<file path="config.mk">
export PLATFORM = ihp-sg13g2
export DESIGN_NAME = mem_port_arbiter
export DESIGN_NICKNAME = d
export VERILOG_FILES = /design/src/rtl/mem_port_arbiter.sv
export SDC_FILE = /design/constraint.sdc
export NUM_CORES = 1
export LEC_CHECK = 0
export ABC_AREA = 1
export BUFFER_PORTS_ARGS = -buffer_cell sg13g2_buf_2
export CORE_MARGIN = 22
export CORE_UTILIZATION = 52
export DETAILED_ROUTE_END_ITERATION = 12
export PLACE_DENSITY = 0.93
export SLEW_MARGIN = 40
export SYNTH_ARGS = -nofsm -noshare
export SYNTH_HDL_FRONTEND = slang
export SYNTH_SLANG_ARGS = --single-unit
export TNS_END_PERCENT = 10
</file>
<file path="constraint.sdc">
create_clock -name clock_i -period 4 [get_ports clock_i]
set_clock_uncertainty 0.2 [all_clocks]
set_input_delay 0.4 -clock clock_i [delete_from_list [all_inputs] [get_ports clock_i]]
set_output_delay 0.4 -clock clock_i [all_outputs]
set_load 0.1 [all_outputs]
</file>
<file path="src/rtl/mem_port_arbiter.sv">
// Round-robin arbiter sharing one memory request port between N_PORTS single-owner requesters.
// Define MEM_ARB_WATCHDOG_EN to add a request watchdog that force-completes a stalled owner.
module mem_port_arbiter #(
    parameter int unsigned N_PORTS = 2,
    parameter int unsigned ADDR_W  = 27,
    parameter int unsigned DATA_W  = 32,
    parameter int unsigned TIMEOUT = 4096
) (
    input  logic                        clock_i,
    input  logic                        resetn_i,
    input  logic [N_PORTS-1:0]          req_i,
    input  logic [N_PORTS-1:0]          req_block_i,
    input  logic [N_PORTS-1:0]          rw_i,
    input  logic [3*N_PORTS-1:0]        reqdev_i,
    input  logic [ADDR_W*N_PORTS-1:0]   add_i,
    input  logic [DATA_W*N_PORTS-1:0]   data_i,
    input  logic [N_PORTS-1:0]          clear_i,
    output logic [N_PORTS-1:0]          ready_o,
    output logic [N_PORTS-1:0]          done_o,
    output logic [N_PORTS-1:0]          valid_o,
    output logic [DATA_W-1:0]           rdata_o,
    output logic                        mem_req_o,
    output logic                        mem_req_block_o,
    output logic                        mem_rw_o,
    output logic [2:0]                  mem_reqdev_o,
    output logic [ADDR_W-1:0]           mem_add_o,
    output logic [DATA_W-1:0]           mem_data_o,
    output logic                        mem_clear_o,
    input  logic                        mem_ready_i,
    input  logic                        mem_done_i,
    input  logic                        mem_valid_i,
    input  logic [DATA_W-1:0]           mem_data_i,
    output logic [1:0]                  owner_o,
    output logic                        busy_o,
    output logic                        error_o
);

    localparam int unsigned IDX_W  = 2;
    localparam int unsigned BEAT_W = 5;
    localparam int unsigned WD_W   = 16;
    localparam logic [BEAT_W-1:0] BEAT_MAX = 5'd16;

    localparam logic [1:0] ST_IDLE    = 2'd0;
    localparam logic [1:0] ST_ACTIVE  = 2'd1;
    localparam logic [1:0] ST_RELEASE = 2'd2;

    if (N_PORTS < 2 || N_PORTS > 4 || TIMEOUT < 2 || TIMEOUT > 65536) begin : g_param_check
        $error("mem_port_arbiter: illegal parameter set");
    end

    logic [1:0]          state_q, state_d;
    logic [IDX_W-1:0]    offer_q, offer_d;
    logic [IDX_W-1:0]    owner_q, owner_d;
    logic [BEAT_W-1:0]   beat_q, beat_d;
    logic                error_q, error_d;
    logic                busy_q, busy_d;
    logic                mem_req_q, mem_req_d;
    logic                mem_blk_q, mem_blk_d;
    logic                mem_rw_q, mem_rw_d;
    logic [2:0]          mem_dev_q, mem_dev_d;
    logic [ADDR_W-1:0]   mem_add_q, mem_add_d;
    logic [DATA_W-1:0]   mem_wdata_q, mem_wdata_d;
    logic                mem_clear_q, mem_clear_d;
    logic [N_PORTS-1:0]  done_q, done_d;
    logic [N_PORTS-1:0]  valid_q, valid_d;
    logic [DATA_W-1:0]   rdata_q, rdata_d;

    logic [IDX_W-1:0]    sel_idx_c;
    logic [N_PORTS-1:0]  sel_oh_c;
    logic [N_PORTS-1:0]  offer_oh_c;
    logic                sel_blk_c;
    logic                sel_rw_c;
    logic [2:0]          sel_dev_c;
    logic [ADDR_W-1:0]   sel_add_c;
    logic [DATA_W-1:0]   sel_data_c;
    logic                wd_fire_c;

    function automatic logic [IDX_W-1:0] next_idx(input logic [IDX_W-1:0] idx);
        return (idx == IDX_W'(N_PORTS - 1)) ? '0 : idx + IDX_W'(1);
    endfunction

    // In IDLE the offered port is the candidate; otherwise the owner's lanes are forwarded.
    assign sel_idx_c  = (state_q == ST_IDLE) ? offer_q : owner_q;
    assign sel_oh_c   = N_PORTS'(1) << sel_idx_c;
    assign offer_oh_c = N_PORTS'(1) << offer_q;

    always_comb begin
        sel_blk_c  = 1'b0;
        sel_rw_c   = 1'b0;
        sel_dev_c  = '0;
        sel_add_c  = '0;
        sel_data_c = '0;
        for (int k = 0; k < N_PORTS; k++) begin
            if (sel_idx_c == IDX_W'(k)) begin
                sel_blk_c  = req_block_i[k];
                sel_rw_c   = rw_i[k];
                sel_dev_c  = reqdev_i[k*3 +: 3];
                sel_add_c  = add_i[k*ADDR_W +: ADDR_W];
                sel_data_c = data_i[k*DATA_W +: DATA_W];
            end
        end
    end

    // Ready is offered combinationally so a requester can answer within the offer cycle.
    assign ready_o = (resetn_i && state_q == ST_IDLE && mem_ready_i && !mem_done_i)
                     ? offer_oh_c : '0;

`ifdef MEM_ARB_WATCHDOG_EN
    logic [WD_W-1:0] wd_q, wd_d;
    logic            wd_seen_q, wd_seen_d;

    always_comb begin
        wd_d      = wd_q;
        wd_seen_d = wd_seen_q;
        if (state_q != ST_ACTIVE) begin
            wd_d      = '0;
            wd_seen_d = 1'b0;
        end else begin
            if (mem_done_i) wd_seen_d = 1'b1;
            if (!wd_seen_q && !mem_done_i) wd_d = wd_q + WD_W'(1);
        end
    end

    assign wd_fire_c = (state_q == ST_ACTIVE) && !wd_seen_q && !mem_done_i &&
                       (wd_q == WD_W'(TIMEOUT - 1));

    always_ff @(posedge clock_i or negedge resetn_i) begin
        if (!resetn_i) begin
            wd_q      <= '0;
            wd_seen_q <= 1'b0;
        end else begin
            wd_q      <= wd_d;
            wd_seen_q <= wd_seen_d;
        end
    end
`else
    assign wd_fire_c = 1'b0;
`endif

    // Next-state and registered-output logic.
    always_comb begin
        state_d     = state_q;
        offer_d     = offer_q;
        owner_d     = owner_q;
        beat_d      = beat_q;
        error_d     = error_q;
        mem_req_d   = 1'b0;
        mem_blk_d   = mem_blk_q;
        mem_rw_d    = mem_rw_q;
        mem_dev_d   = mem_dev_q;
        mem_add_d   = mem_add_q;
        mem_wdata_d = mem_wdata_q;
        mem_clear_d = 1'b0;
        done_d      = '0;
        valid_d     = '0;
        rdata_d     = rdata_q;

        case (state_q)
            ST_IDLE: begin
                mem_blk_d = 1'b0;
                if ((req_i & ~offer_oh_c) != '0) error_d = 1'b1;
                if ((req_i & offer_oh_c) != '0) begin
                    owner_d     = offer_q;
                    state_d     = ST_ACTIVE;
                    beat_d      = '0;
                    mem_req_d   = 1'b1;
                    mem_blk_d   = sel_blk_c;
                    mem_rw_d    = sel_rw_c;
                    mem_dev_d   = sel_dev_c;
                    mem_add_d   = sel_add_c;
                    mem_wdata_d = sel_data_c;
                end else begin
                    offer_d = next_idx(offer_q);
                end
            end
            ST_ACTIVE: begin
                mem_blk_d   = sel_blk_c;
                mem_wdata_d = sel_data_c;
                done_d      = sel_oh_c & {N_PORTS{mem_done_i}};
                rdata_d     = mem_data_i;
                if (mem_valid_i) begin
                    if (beat_q == BEAT_MAX) begin
                        error_d = 1'b1;
                    end else begin
                        beat_d  = beat_q + BEAT_W'(1);
                        valid_d = sel_oh_c;
                    end
                end
                if (req_i != '0) error_d = 1'b1;
                if ((clear_i & ~sel_oh_c) != '0) error_d = 1'b1;
                if ((clear_i & sel_oh_c) != '0) begin
                    state_d     = ST_RELEASE;
                    mem_clear_d = 1'b1;
                    mem_blk_d   = 1'b0;
                    done_d      = '0;
                    valid_d     = '0;
                end else if (wd_fire_c) begin
                    // A stalled owner is completed with a forced done alongside the clear.
                    state_d     = ST_RELEASE;
                    mem_clear_d = 1'b1;
                    mem_blk_d   = 1'b0;
                    error_d     = 1'b1;
                    done_d      = sel_oh_c;
                    valid_d     = '0;
                end
            end
            ST_RELEASE: begin
                mem_blk_d = 1'b0;
                offer_d   = next_idx(owner_q);
                state_d   = ST_IDLE;
            end
            default: begin
                state_d = ST_IDLE;
            end
        endcase

        busy_d = (state_d != ST_IDLE);
    end

    always_ff @(posedge clock_i or negedge resetn_i) begin
        if (!resetn_i) begin
            state_q     <= ST_IDLE;
            offer_q     <= '0;
            owner_q     <= '0;
            beat_q      <= '0;
            error_q     <= 1'b0;
            busy_q      <= 1'b0;
            mem_req_q   <= 1'b0;
            mem_blk_q   <= 1'b0;
            mem_rw_q    <= 1'b0;
            mem_dev_q   <= '0;
            mem_add_q   <= '0;
            mem_wdata_q <= '0;
            mem_clear_q <= 1'b0;
            done_q      <= '0;
            valid_q     <= '0;
            rdata_q     <= '0;
        end else begin
            state_q     <= state_d;
            offer_q     <= offer_d;
            owner_q     <= owner_d;
            beat_q      <= beat_d;
            error_q     <= error_d;
            busy_q      <= busy_d;
            mem_req_q   <= mem_req_d;
            mem_blk_q   <= mem_blk_d;
            mem_rw_q    <= mem_rw_d;
            mem_dev_q   <= mem_dev_d;
            mem_add_q   <= mem_add_d;
            mem_wdata_q <= mem_wdata_d;
            mem_clear_q <= mem_clear_d;
            done_q      <= done_d;
            valid_q     <= valid_d;
            rdata_q     <= rdata_d;
        end
    end

    assign done_o          = done_q;
    assign valid_o         = valid_q;
    assign rdata_o         = rdata_q;
    assign mem_req_o       = mem_req_q;
    assign mem_req_block_o = mem_blk_q;
    assign mem_rw_o        = mem_rw_q;
    assign mem_reqdev_o    = mem_dev_q;
    assign mem_add_o       = mem_add_q;
    assign mem_data_o      = mem_wdata_q;
    assign mem_clear_o     = mem_clear_q;
    assign owner_o         = owner_q;
    assign busy_o          = busy_q;
    assign error_o         = error_q;

endmodule

</file>
# Yosys cells after proc, flatten, opt, wreduce, memory -nomap -nowiden
# Cells that the tools add are included.
# word_totals
mem_count	0
latchBits	0
wordCells	105
mem_bits_rw	0
output_inout_bits	108
rom_bits	0
input_bits	169
ff_bits	115
# op_classes
n_shift	2
n_addsub	3
bitwise_logic	7
n_mul	0
reduce_logical	20
mux	44
eq_ne	13
div	0
order_cmp	0
# op_table
op	n
$mux 32	3
$pmux 32 s2	1
$mux 27	2
$mux 2	13
$reduce_bool 2->1	8
$mux 1	15
$mux 5	3
$and 2x2->2	5
$pmux 5 s2	1
$eq 2x1->1 const B	4
$ne 4x4->1 const B	2
$pmux 2 s2	2
$reduce_and 4->1	2
$mux 3	2
$ne 2x2->1 const B	3
$reduce_and 2->1	3
$add 5x1->5 const B	1
$eq 5x5->1 const B	1
$add 2x1->2 const B	2
$logic_not 2->1	2
$ne 2x1->1 const B	2
$not 2->2	2
$shl 1x2->2 const A	2
$logic_and 1x1->1	3
5 further kinds	5

# Logic depth before layout (Yosys ltp)
# Gate-level depths: netlist (run 1).
# depth
ltp_word	8
depth_mapped	10
ltp_nobuf	9

# Least setup slack after synthesis (run 1)
# OpenSTA, ideal clock, no wires.
# synth_path
path_kind	reg2out
startpoint	reg, netlist name mem_clear_o
endpoint	out ready_o[1]
required_time_ns	3.400
setup_slack_ns	1.624
arrival_time_ns	1.776
path_buffers	1
stages_incl_launch_ff	5
cell_sequence	dfrbpq_1 -> buf_8 -> nor2_2 -> nand4_1 -> nor3_1
# synth_lines
element	line	source
end: declaration	18	output logic [N_PORTS-1:0] ready_o,

# Final worst setup path (run 1)
# layout_path
startpoint	reg offer_q[1]
endpoint	reg mem_wdata_q[31], in the netlist mem_data_o[31]
# layout_between
elab_chain_cells	6
elab_cells_between_ends	12
classes_between	eq/ne: 2; shift: 1; mux: 5; bitwise: 1; reduce/logical: 3
# layout_lines
element	line	source
start: declaration	52	logic [IDX_W-1:0] offer_q, offer_d;
start signal: assignment	240	offer_q <= offer_d;
$mux 2	83	assign sel_idx_c = (state_q == ST_IDLE) ? offer_q : owner_q;
$logic_not 2->1	94	if (sel_idx_c == IDX_W'(k)) begin
$mux 32 (2 in a row)	94	
$mux 32	162	if ((req_i & offer_oh_c) != '0) begin
$pmux 32 s2	158	case (state_q)
end signal: assignment	250	mem_wdata_q <= mem_wdata_d;
end: declaration	62	logic [DATA_W-1:0] mem_wdata_q, mem_wdata_d;
# Parallel ways exist; a longest one is shown, timed or not. The select of a mux whose other input is x is not followed.
# A chain may end at the register's enable or synchronous reset.

==> results of run 1 <==
## registers in the layout, summed over array words and instances, names as in the netlist, 3 cells and up
name / flops
beat_q: 5
mem_add_o: 27
mem_data_o: 32
mem_reqdev_o: 3
rdata_o: 32
## cell type report
class / instances / area (µm²)
clock buffers: 49 / 856
clock inverters: 14 / 76.2
fillers: 551 / 2600
inverters: 17 / 127
multi-input cells: 367 / 3470
flip-flops and latches: 114 / 5580
repair buffers: 480 / 5320
## power breakdown
part | total [mW] | internal [mW] | switching (mW)
combinational | 4.35 | 1.35 | 3.00
clock | 0.974 | 0.603 | 0.371
sequential | 2.54 | 2.32 | 0.217
total | 7.86 | 4.27 | 3.59
## layer usage
metal,track usage,vias up,wire length (µm)
Metal1,-,2885,-
Metal2,0.365,2983,17600
Metal3,0.194,380,14100
Metal4,0.0141,4,2840
Metal5,0.000957,-,72
## cells by family (layout without fill, tap and decap cells)
| logic type | after synthesis | after routing | share of synthesized area |
|---|---|---|---|
| AOI/OAI and AO/OA | 140 | 140 | 0.143 |
| buffers and inverters | 48 | 560 | 0.0648 |
| DFF | 114 | 114 | 0.577 |
| xor gates and xnor gates | 1 | 1 | 0.00150 |
| muxes | 33 | 33 | 0.0618 |
| and+or+nand+nor | 193 | 193 | 0.152 |
## cells in the mapped netlist, types with 2 or more instances
cell type and number:
a21oi_1 111, a21oi_2 20, buf_2 15, buf_4 2
buf_8 12, dfrbpq_1 114, inv_1 12, inv_2 2
inv_8 2, mux2_1 33, nand2_1 90, nand2_2 2
nand2b_1 2, nand3_1 11, nor2_1 72, nor2_2 3
nor2b_1 3, nor3_1 7, o21ai_1 8
## through the flow
stage	power (mW)	hold slack (ns)	cell area [µm²]
6_report	7.86	0.00904	15400
5_1_grt	8.15	0.00218	15400
4_1_cts	7.68	0.000282	15300
3_5_place_dp	6.16	0.0854	12100
3_3_place_gp	6.10	0.0846	12100
2_1_floorplan	5.53	0.0675	9680
## cell usage in the layout, fill, tap and decap left out, drive strengths merged
cell	n
dfrbpq	114
nand4	1
nor3	7
nor2b	4
xor2	1
a21oi	131
a22oi	1
nand2	92
dlygate4sd3	147
o21ai	8
mux2	33
nor2	75
nand3	11
nand3b	1
nand2b	2
inv	31
buf	382
## timing repair
| action | CTS | global route |
|---|---|---|
| gates resized for setup | 0 | 0 |
| endpoints found under the hold margin | 98 | 7 |
| hold buffers | 140 | 7 |
## worst min-delay path, delay by kind of cell
kind            cells  cell delay, ns
compound gates      2            0.14
buf+inv             1            0.06
## worst max path at each step
stage	startpoint	to	slack (ns)
finish	offer_q[1]	mem_data_o[31]	1.69
global route	offer_q[0]	mem_data_o[31]	1.49
CTS	offer_q[0]	mem_add_o[11]	1.71
detailed placement	req_i[0]	mem_add_o[12]	2.00
global placement	resetn_i	mem_reqdev_o[1]	2.06
floorplan	mem_clear_o	ready_o[1]	1.62
==> metrics.md, run 1 <==
| Metric | Value |
|---|---|
| Data arrival, critical path | roughly 2.4 ns |
| IO Count | 277 |
| Input/output buffers | between 200 and 300 |
| Post-synthesis cell area | 9680 µm² |
| Gr ovfl total | 0 |
| Inserted Clock Buffers | 49 |
| FF-to-FF End | mem_data_o[31] |
| Well Taps | 0 |
| CTS tree | built |
| Failing checks | fanout limit |
| CTS max path bufs | 3 |
| PwrDens | ~510 nW/µm² |
| Vias in the first global route | ~6.1k |
| Die height | around 180 µm |
| Leak Pwr | between 300 and 400 nW |
| Detailed placement HPWL | between 20 and 25 mm |
| Hold_sp | add_i[17] |
| DRT Pass-1 Iters | 4 |
| CTS root buffer | buf_4 |
| CTS clk-pin slew, worst paths | approximately 0.04 ns |
| Slew headroom | 0.848 |
| Critical path fanouts, max | 8 |
| Hold Path End | mem_add_o[17] |
| Worst-Skew Late Latency | roughly 0.42 ns |
| Die Wd | around 180 µm |
| Post-layout min period | about 2.3 ns |
| Syn nets | ~700 |
| Status | finished, violations left |
| Htree depth | 5 |
| Max Cap Violations | 0 |
| Cell taking the most area after synthesis | dfrbpq_1 |
| Placed cell count | a little over 800 |
| Drt drc | 0 |
| Synth top area share | 0.577 |
| Initial antenna violation count | 0 |
| Fraction of layout cells with a size suffix above 1 | 0.342 |
| Worst Path Buf+Inv | 5 |
| Crit-path slowest cell | dlygate4sd3_1 |
| Tot GR Track Use | 0.138 |
| Via Count | approximately 6.3k |
| Antenna-violating nets left | 0 |
| Max Clk Rate | between 400 and 500 MHz |
| Synth Area per Inst | around 18 µm² |
| Final core occ | 0.856 |
| Actual slew at the worst max-slew pin | about 0.38 ns |
| Layout area overhead | 59.4% |
| Critical Path Start Type | register |
| CP Cell Sequence | inv_1 -> nand2_1 -> o21ai_1 -> a21oi_1 -> inv_2 -> buf_1 -> buf_1 -> nor2_1 -> a21oi_1 -> dlygate4sd3_1 |
| WP data required | between 4 and 5 ns |
| Top_reg_cell synth | dfrbpq_1 |
| Stages on worst setup path | 10 |
| Wire per inst | about 33 µm |
| Final RePlAce weighted congestion | roughly 0.64 |
| R2R Setup Slk | between 1.5 and 2 ns |
| RSZ-0062 raised after global routing | no |
| Final setup viols | 0 |
| Worst setup EP type | register |
| Crit path max-delay family | buffers and inverters |
| Total clock sinks | between 100 and 150 |
| Hold Path Stages | 3 |
| HP Class | in -> reg |
| Final wirelength | ~35 mm |
| Vias per cell | 6.01 |
| Setup TNS | 0 ns |
| R2r startpoint | offer_q[1] |
| NumNets Final | roughly 1.2k |
| Crit share post-route | 0.576 |
| Num rows | 35 |
| Post-CTS setup buffer count | 0 |
| Yosys cell types | 27 |
| Flops & latches, synth | around 110 |
| Antenna cells | 0 |
| Max-fanout violation count | 1 |
| Count of pins over their slew limit | 0 |
| Critical path class | reg -> reg |
| Worst Reg2Reg Path Length in Cells | 10 |
| Yosys warns | 1 |
| Largest net degree at the start of global routing | 17 |
| Synth Instances | between 500 and 600 |
| Final hold viol count | 0 |
| Worst vdd ir | between 8 and 9 mV |
| Register area share after synthesis | 0.577 |
| Initial Util | 0.537 |
| Drt initial violations | just under 500 |
| First-pass GRT wire length | roughly 50 mm |
| Core area | roughly 18000 µm² |
| Worst setup margin | 1.69 ns |
| Synth top area cells | dfrbpq_1 (58%), a21oi_1 (10%), nand2_1 (6.7%) |
| Critical Path Max Stage Delay | about 0.38 ns |
| Non-Filler Instances | 1041 |
| Die ar. | about 33000 µm² |
| Pre-CTS WS | 2.00 ns |
Note: power is estimated with default switching activity, not from simulation.
==> run 2, diff against run 1 <==
--- a/config.mk
+++ b/config.mk
@@ -5,12 +5,12 @@
 export SDC_FILE = /design/constraint.sdc
 export NUM_CORES = 1
 export LEC_CHECK = 0
-export ABC_AREA = 1
+export ABC_AREA = 0
 export BUFFER_PORTS_ARGS = -buffer_cell sg13g2_buf_2
 export CORE_MARGIN = 22
-export CORE_UTILIZATION = 52
+export CORE_UTILIZATION = 43
 export DETAILED_ROUTE_END_ITERATION = 12
-export PLACE_DENSITY = 0.93
+export PLACE_DENSITY = 0.84
 export SLEW_MARGIN = 40
 export SYNTH_ARGS = -nofsm -noshare
 export SYNTH_HDL_FRONTEND = slang
==> constraint.sdc (replaced) <==
create_clock -name clock_i -period 1.9 [get_ports clock_i]
set_clock_uncertainty 0.2 [all_clocks]
set_input_delay 0.19 -clock clock_i [delete_from_list [all_inputs] [get_ports clock_i]]
set_output_delay 0.19 -clock clock_i [all_outputs]
set_load 0.1 [all_outputs]
==> run 2 against run 1 <==
The flow still finishes with violations (fanout limit); sequential share of layout area shrank 1.4 points; first-iteration DRC count grew 17%; setup slack lost 1.6 ns; critical path depth shrank 3; core utilization shrank 8.5 points; worst hold slack gained 0.019 ns; combinational power grew 82%; critical endpoint is now mem_data_o[11]; largest cell class is now non-clock buffers; highest routed layer unchanged.
==> metrics.md, run 2 <==
| Metric | Value |
|---|---|
| Post-CTS setup buffer count | 0 |
| Data arrival, critical path | around 1.8 ns |
| Core area | approximately 21000 µm² |
| Tot GR Track Use | 0.121 |
| Critical path fanouts, max | 7 |
| First-pass GRT wire length | roughly 47 mm |
| Crit share post-route | 0.956 |
| Hold Path End | mem_req_block_o |
| Synth top area share | 0.617 |
| Cell taking the most area after synthesis | dfrbpq_1 |
| Final wirelength | around 33 mm |
| Leak Pwr | roughly 490 nW |
| Max Clk Rate | 550 MHz |
| Placed cell count | ~770 |
| Critical Path Max Stage Delay | slightly below 0.4 ns |
| Hold_ws | roughly 0.028 ns |
| Vias per cell | roughly 6.0 |
| CTS root buffer | buf_8 |
| Most common cell after layout, fill and taps aside | buf_2 |
| Post-layout min period | between 1.5 and 2 ns |
| CTS clk-pin slew, worst paths | about 0.03 ns |
| HP Class | in -> reg |
| CTS tree | built |
| Htree depth | 5 |
| Top_reg_cell synth | dfrbpq_1 |
| Worst setup EP type | register |
| NumNets Final | ~1.2k |
| Drt initial violations | 579 |
| Max Cap Violations | 0 |
| Synth Instances | around 450 |
| Final setup viols | 0 |
| Wire per inst | ~33 µm |
| Layout area overhead | 77.1% |
| Syn nets | 621 |
| Status | finished, violations left |
| Well Taps | 0 |
| Inserted Clock Buffers | 49 |
| Antenna-violating nets left | 0 |
| R2R Setup Slk | approximately 0.083 ns |
| Drt drc | 0 |
| FF-to-FF End | mem_data_o[11] |
| RSZ-0062 raised after global routing | no |
| Register area share after synthesis | 0.617 |
| Commonest cells after routing, fill and taps aside | buf_2 (285), dlygate4sd3_1 (167), dfrbpq_1 (114) |
| Total clock sinks | between 100 and 150 |
| Yosys warns | 1 |
| CP Cell Sequence | buf_2 -> or2_1 -> mux2_2 -> buf_1 -> a22oi_1 -> dlygate4sd3_1 -> o21ai_1 |
| Worst Reg2Reg Path Length in Cells | 7 |
| Largest net degree at the start of global routing | 17 |
| Actual slew at the worst max-slew pin | 0.305 ns |
| Gr ovfl total | 0 |
| Initial Util | 0.435 |
| Detailed placement HPWL | between 15 and 20 mm |
| Top post-synthesis cells by count | dfrbpq_1 (114), o21ai_1 (73), a22oi_1 (67) |
| Synth top area cells | dfrbpq_1 (62%), a22oi_1 (8.0%), mux2_1 (7.4%) |
| Hold_sp | req_block_i[1] |
| IO Count | around 280 |
| Num rows | 38 |
| R2r startpoint | mem_clear_o |
| Critical Path Start Type | register |
| Filler instances | 752 |
| Max-fanout violation count | 1 |
| Initial antenna violation count | 0 |
| Critical path class | reg -> reg |
| Final RePlAce weighted congestion | 0.623 |
| WP data required | approximately 1.9 ns |
| Die ar. | around 36000 µm² |
| DRT Pass-1 Iters | 4 |
| Worst-Skew Late Latency | about 0.36 ns |
| Via Count | between 5k and 6k |
| Non-Filler Instances | 997 |
| Die height | about 190 µm |
| Final hold viol count | 0 |
| Setup TNS | 0 ns |
| Crit-path slowest cell | dlygate4sd3_1 |
| Vias in the first global route | 5918 |
| Post-synthesis cell area | around 9000 µm² |
| PwrDens | roughly 1000 nW/µm² |
| Yosys cell types | 26 |
| Slew headroom | 0.878 |
| Most frequent cell after synthesis | dfrbpq_1 |
| Crit path max-delay family | buffers and inverters |
| Fraction of layout cells with a size suffix above 1 | 0.341 |
| Worst vdd ir | 17.3 mV |
| Die Wd | 189 µm |
| Antenna cells | 0 |
| Worst Path Buf+Inv | 3 |
| Failing checks | fanout limit |
| Count of pins over their slew limit | 0 |
| Flops & latches, synth | between 100 and 150 |
| Synth Area per Inst | 20.0 µm² |
| Hold Path Stages | 4 |
| CTS max path bufs | 3 |
| Input/output buffers | 276 |
run 2: power breakdown:
part	switching (mW)	internal, mW
logic	5.63	2.27
clock network	0.975	2.51
registers	0.405	4.80
run 2: worst reg2reg max path, stage by stage, from the launching register on:
cell	delay (ns)
dfrbpq_1	0.21
buf_2	0.11
or2_1	0.15
mux2_2	0.23
buf_1	0.14
a22oi_1	0.08
dlygate4sd3_1	0.39
o21ai_1	0.15
run 2: per-layer routing:
layer | vias to the layer above | GRT usage | wire length [µm] | share of wire
Metal3 | 366 | 0.164 | 12900 | 0.39
Metal5 | - | 0 | 2 | 0.000061
Metal1 | 2805 | - | - | -
Metal4 | 2 | 0.0233 | 3180 | 0.097
Metal2 | 2793 | 0.317 | 16800 | 0.51
run 2: worst max path at each step:
stage | start | end | slack, ns | cells after the start
6_report | mem_clear_o | mem_data_o[11] | 0.08 | 7
3_5_place_dp | mem_clear_o | mem_add_o[19] | 0.19 | 7
2_1_floorplan | mem_clear_o | ready_o[0] | 0.04 | 3
4_1_cts | mem_clear_o | mem_data_o[5] | 0.02 | 7
3_3_place_gp | mem_clear_o | mem_add_o[24] | 0.27 | 7
5_1_grt | mem_clear_o | mem_data_o[6] | 0.01 | 8
run 2: cells by family (layout without fill, tap and decap cells):
| family | count (synthesis) | after routing | share of synthesized area |
|---|---|---|---|
| and+or+nand+nor | 107 | 107 | 0.0957 |
| buffers and inverters | 46 | 591 | 0.0497 |
| AOI/OAI and AO/OA | 147 | 147 | 0.162 |
| DFF | 114 | 114 | 0.617 |
| muxes | 37 | 37 | 0.0741 |
| xor gates and xnor gates | 1 | 1 | 0.00160 |
run 2: area by class of cell:
cell class                      count  area, µm²  area share
Multi-Input combinational cell    292       3030       0.189
Sequential cell                   114       5580       0.348
Clock inverter                     14       76.2     0.00475
Timing Repair Buffer              518       5790       0.361
Inverter                           10       56.2     0.00351
Clock buffer                       49       1500      0.0938
run 2: repair_timing:
| item | in CTS | in global routing |
|---|---|---|
| hold buffers | 167 | 0 |
| resized for setup | 0 | 5 |
| hold endpoints to repair | 111 | 0 |
| endpoints found under the setup margin | 0 | 17 |
run 2: through the flow:
step	total power, mW	utilization	setup WS [ns]	cell area [µm²]
after detailed placement	12.4	0.563	0.187	11700
after global placement	12.2	0.563	0.275	11700
after global routing	17.2	0.770	0.00989	16000
final	16.6	0.770	0.0828	16000
after CTS	16.4	0.770	0.0216	16000
after floorplan	10.8	-	0.0406	9060
==> run 3, diff against run 2 <==
--- a/config.mk
+++ b/config.mk
@@ -9,6 +9,7 @@
 export BUFFER_PORTS_ARGS = -buffer_cell sg13g2_buf_2
 export CORE_MARGIN = 22
 export CORE_UTILIZATION = 43
+export CTS_BUF_LIST = sg13g2_buf_8
 export DETAILED_ROUTE_END_ITERATION = 12
 export PLACE_DENSITY = 0.84
 export SLEW_MARGIN = 40
==> run 3 against run 2 <==
The run still ends with fanout limit unresolved; sequential share of layout area is 0.90 points higher; register-to-register slack about the same; critical path depth stayed put; worst hold slack got worse by 0.014 ns; fmax decreased by 0.52%; largest cell class unchanged.
==> metrics.md, run 3 (synthesized netlist as in run 2, its figures left out) <==
| Metric | Value |
|---|---|
| Status | finished, violations left |
| Failing checks | fanout limit |
| Detailed placement HPWL | 20.0 mm |
| Wire per inst | ~32 µm |
| Die ar. | about 36000 µm² |
| Initial Util | 0.435 |
| Total clock sinks | about 110 |
| CP Cell Sequence | buf_2 -> or2_1 -> mux2_2 -> buf_2 -> a22oi_1 -> dlygate4sd3_1 -> o21ai_1 |
| Max Clk Rate | about 550 MHz |
| Gr ovfl total | 0 |
| Initial antenna violation count | 0 |
| Die height | ~190 µm |
| Placed cell count | 767 |
| Actual slew at the worst max-slew pin | about 0.3 ns |
| Final wirelength | ~32 mm |
| Critical path fanouts, max | 8 |
| DRT Pass-1 Iters | 4 |
| Critical path class | reg -> reg |
| Die Wd | 189 µm |
| Worst-Skew Late Latency | between 0.2 and 0.3 ns |
| Data arrival, critical path | 1.78 ns |
| Worst setup EP type | register |
| Worst Path Buf+Inv | 3 |
| Core area | 20800 µm² |
| Inserted Clock Buffers | 49 |
| Vias per cell | 5.86 |
| PwrDens | ~1000 nW/µm² |
| Most common cell after layout, fill and taps aside | buf_2 |
| Filler instances | roughly 810 |
| Worst setup margin | 0.0734 ns |
| CTS max path bufs | 3 |
| CTS tree | built |
| Input/output buffers | roughly 280 |
| Final RePlAce weighted congestion | 0.623 |
| Crit share post-route | 0.961 |
| Setup TNS | 0 ns |
| Non-Filler Instances | ~990 |
| Worst vdd ir | about 14 mV |
| CTS clk-pin slew, worst paths | around 0.020 ns |
| IO Count | 277 |
| Critical Path Start Type | register |
| Design Power | 15.8 mW |
| Max-fanout violation count | 1 |
| Final setup viols | 0 |
| Via Count | roughly 5.8k |
| NumNets Final | ~1.2k |
| Drt drc | 0 |
| Well Taps | 0 |
| Antenna-violating nets left | 0 |
| HP Class | in -> reg |
| Crit-path slowest cell | dlygate4sd3_1 |
| Vias in the first global route | 5766 |
| Largest net degree at the start of global routing | 17 |
| Multi-input gate area | a little over 3000 µm² |
| CTS root buffer | buf_8 |
| Htree depth | 5 |
| Critical Path Max Stage Delay | ~0.40 ns |
| Layout area overhead | 72.6% |
| WP data required | 1.85 ns |
| Tot GR Track Use | 0.118 |
| Seq. cell area | around 5600 µm² |
| Pre-CTS WS | 0.187 ns |
| Hold_ws | between 0.01 and 0.015 ns |
| Slew headroom | 0.880 |
| Num rows | 38 |
| Antenna cells | 0 |
| Fraction of layout cells with a size suffix above 1 | 0.342 |
| Final hold viol count | 0 |
| First-pass GRT wire length | roughly 46 mm |
| Crit path max-delay family | buffers and inverters |
| Post-layout min period | approximately 1.8 ns |
| Max Cap Violations | 0 |
| Drt initial violations | 427 |
| Commonest cells after routing, fill and taps aside | buf_2 (285), dlygate4sd3_1 (163), dfrbpq_1 (114) |
| Most frequent CP cell | buf_2 |
| Leak Pwr | 500 nW |
| Count of pins over their slew limit | 0 |
==> run 3: changes by cell type in the layout (fill, tap and decap cells not counted) <==
cell / before / now
buf_16: 16 / 0
dlygate4sd3_1: 167 / 163
buf_1: 66 / 67
buf_8: 33 / 49
==> run 3: what timing repair did <==
item                                   4_1_cts  5_1_grt
setup buffers                                0        1
setup endpoints to repair                    0       15
resized for setup                            0        5
hold buffers                               163        0
endpoints found under the hold margin      101        0
==> run 3: cell type report <==
| cell class | count | area share |
|---|---|---|
| flip-flops and latches | 114 | 0.357 |
| inverters | 10 | 0.00360 |
| multi-input cells | 292 | 0.194 |
| clock buffers | 49 | 0.0739 |
| repair buffers | 515 | 0.367 |
| clock inverters | 14 | 0.00487 |
==> run 3: stage by stage <==
step	area [µm²]	utilization
2_1_floorplan	9060	-
3_3_place_gp	11700	0.563
3_5_place_dp	11700	0.563
4_1_cts	15600	0.750
5_1_grt	15600	0.751
6_report	15600	0.751
==> run 3: final timing paths <==
kind | slack (ns) | from | to | cells past startpoint
worst max-delay path | 0.07 | mem_clear_o | mem_add_o[14] | 7
worst min-delay path | 0.01 | req_i[0] | error_o | 4
worst max register to register | 0.07 | mem_clear_o | mem_add_o[14] | 7
worst min register to register | 0.08 | mem_data_o[24] | mem_data_o[24] | 2
max in group asynchronous | 0.87 | resetn_i | mem_data_o[6] | 4
min in group asynchronous | 0.04 | resetn_i | mem_add_o[24] | 2
==> run 3: metal layers <==
metal	GRT usage	wire, µm
Metal3	0.166	12900
Metal5	0	3
Metal2	0.312	16900
Metal4	0.0119	2360
==> run 3: worst min-delay path: stages <==
cell	delay [ns]
buf_2	0.06
mux2_1	0.09
o21ai_1	0.05
nand3b_1	0.04
==> run 3: power by group <==
group | internal, mW | total, mW | switching, mW
clock network | 1.90 | 2.77 | 0.863
registers | 4.80 | 5.19 | 0.398
logic | 2.25 | 7.83 | 5.58
total | 8.95 | 15.8 | 6.84
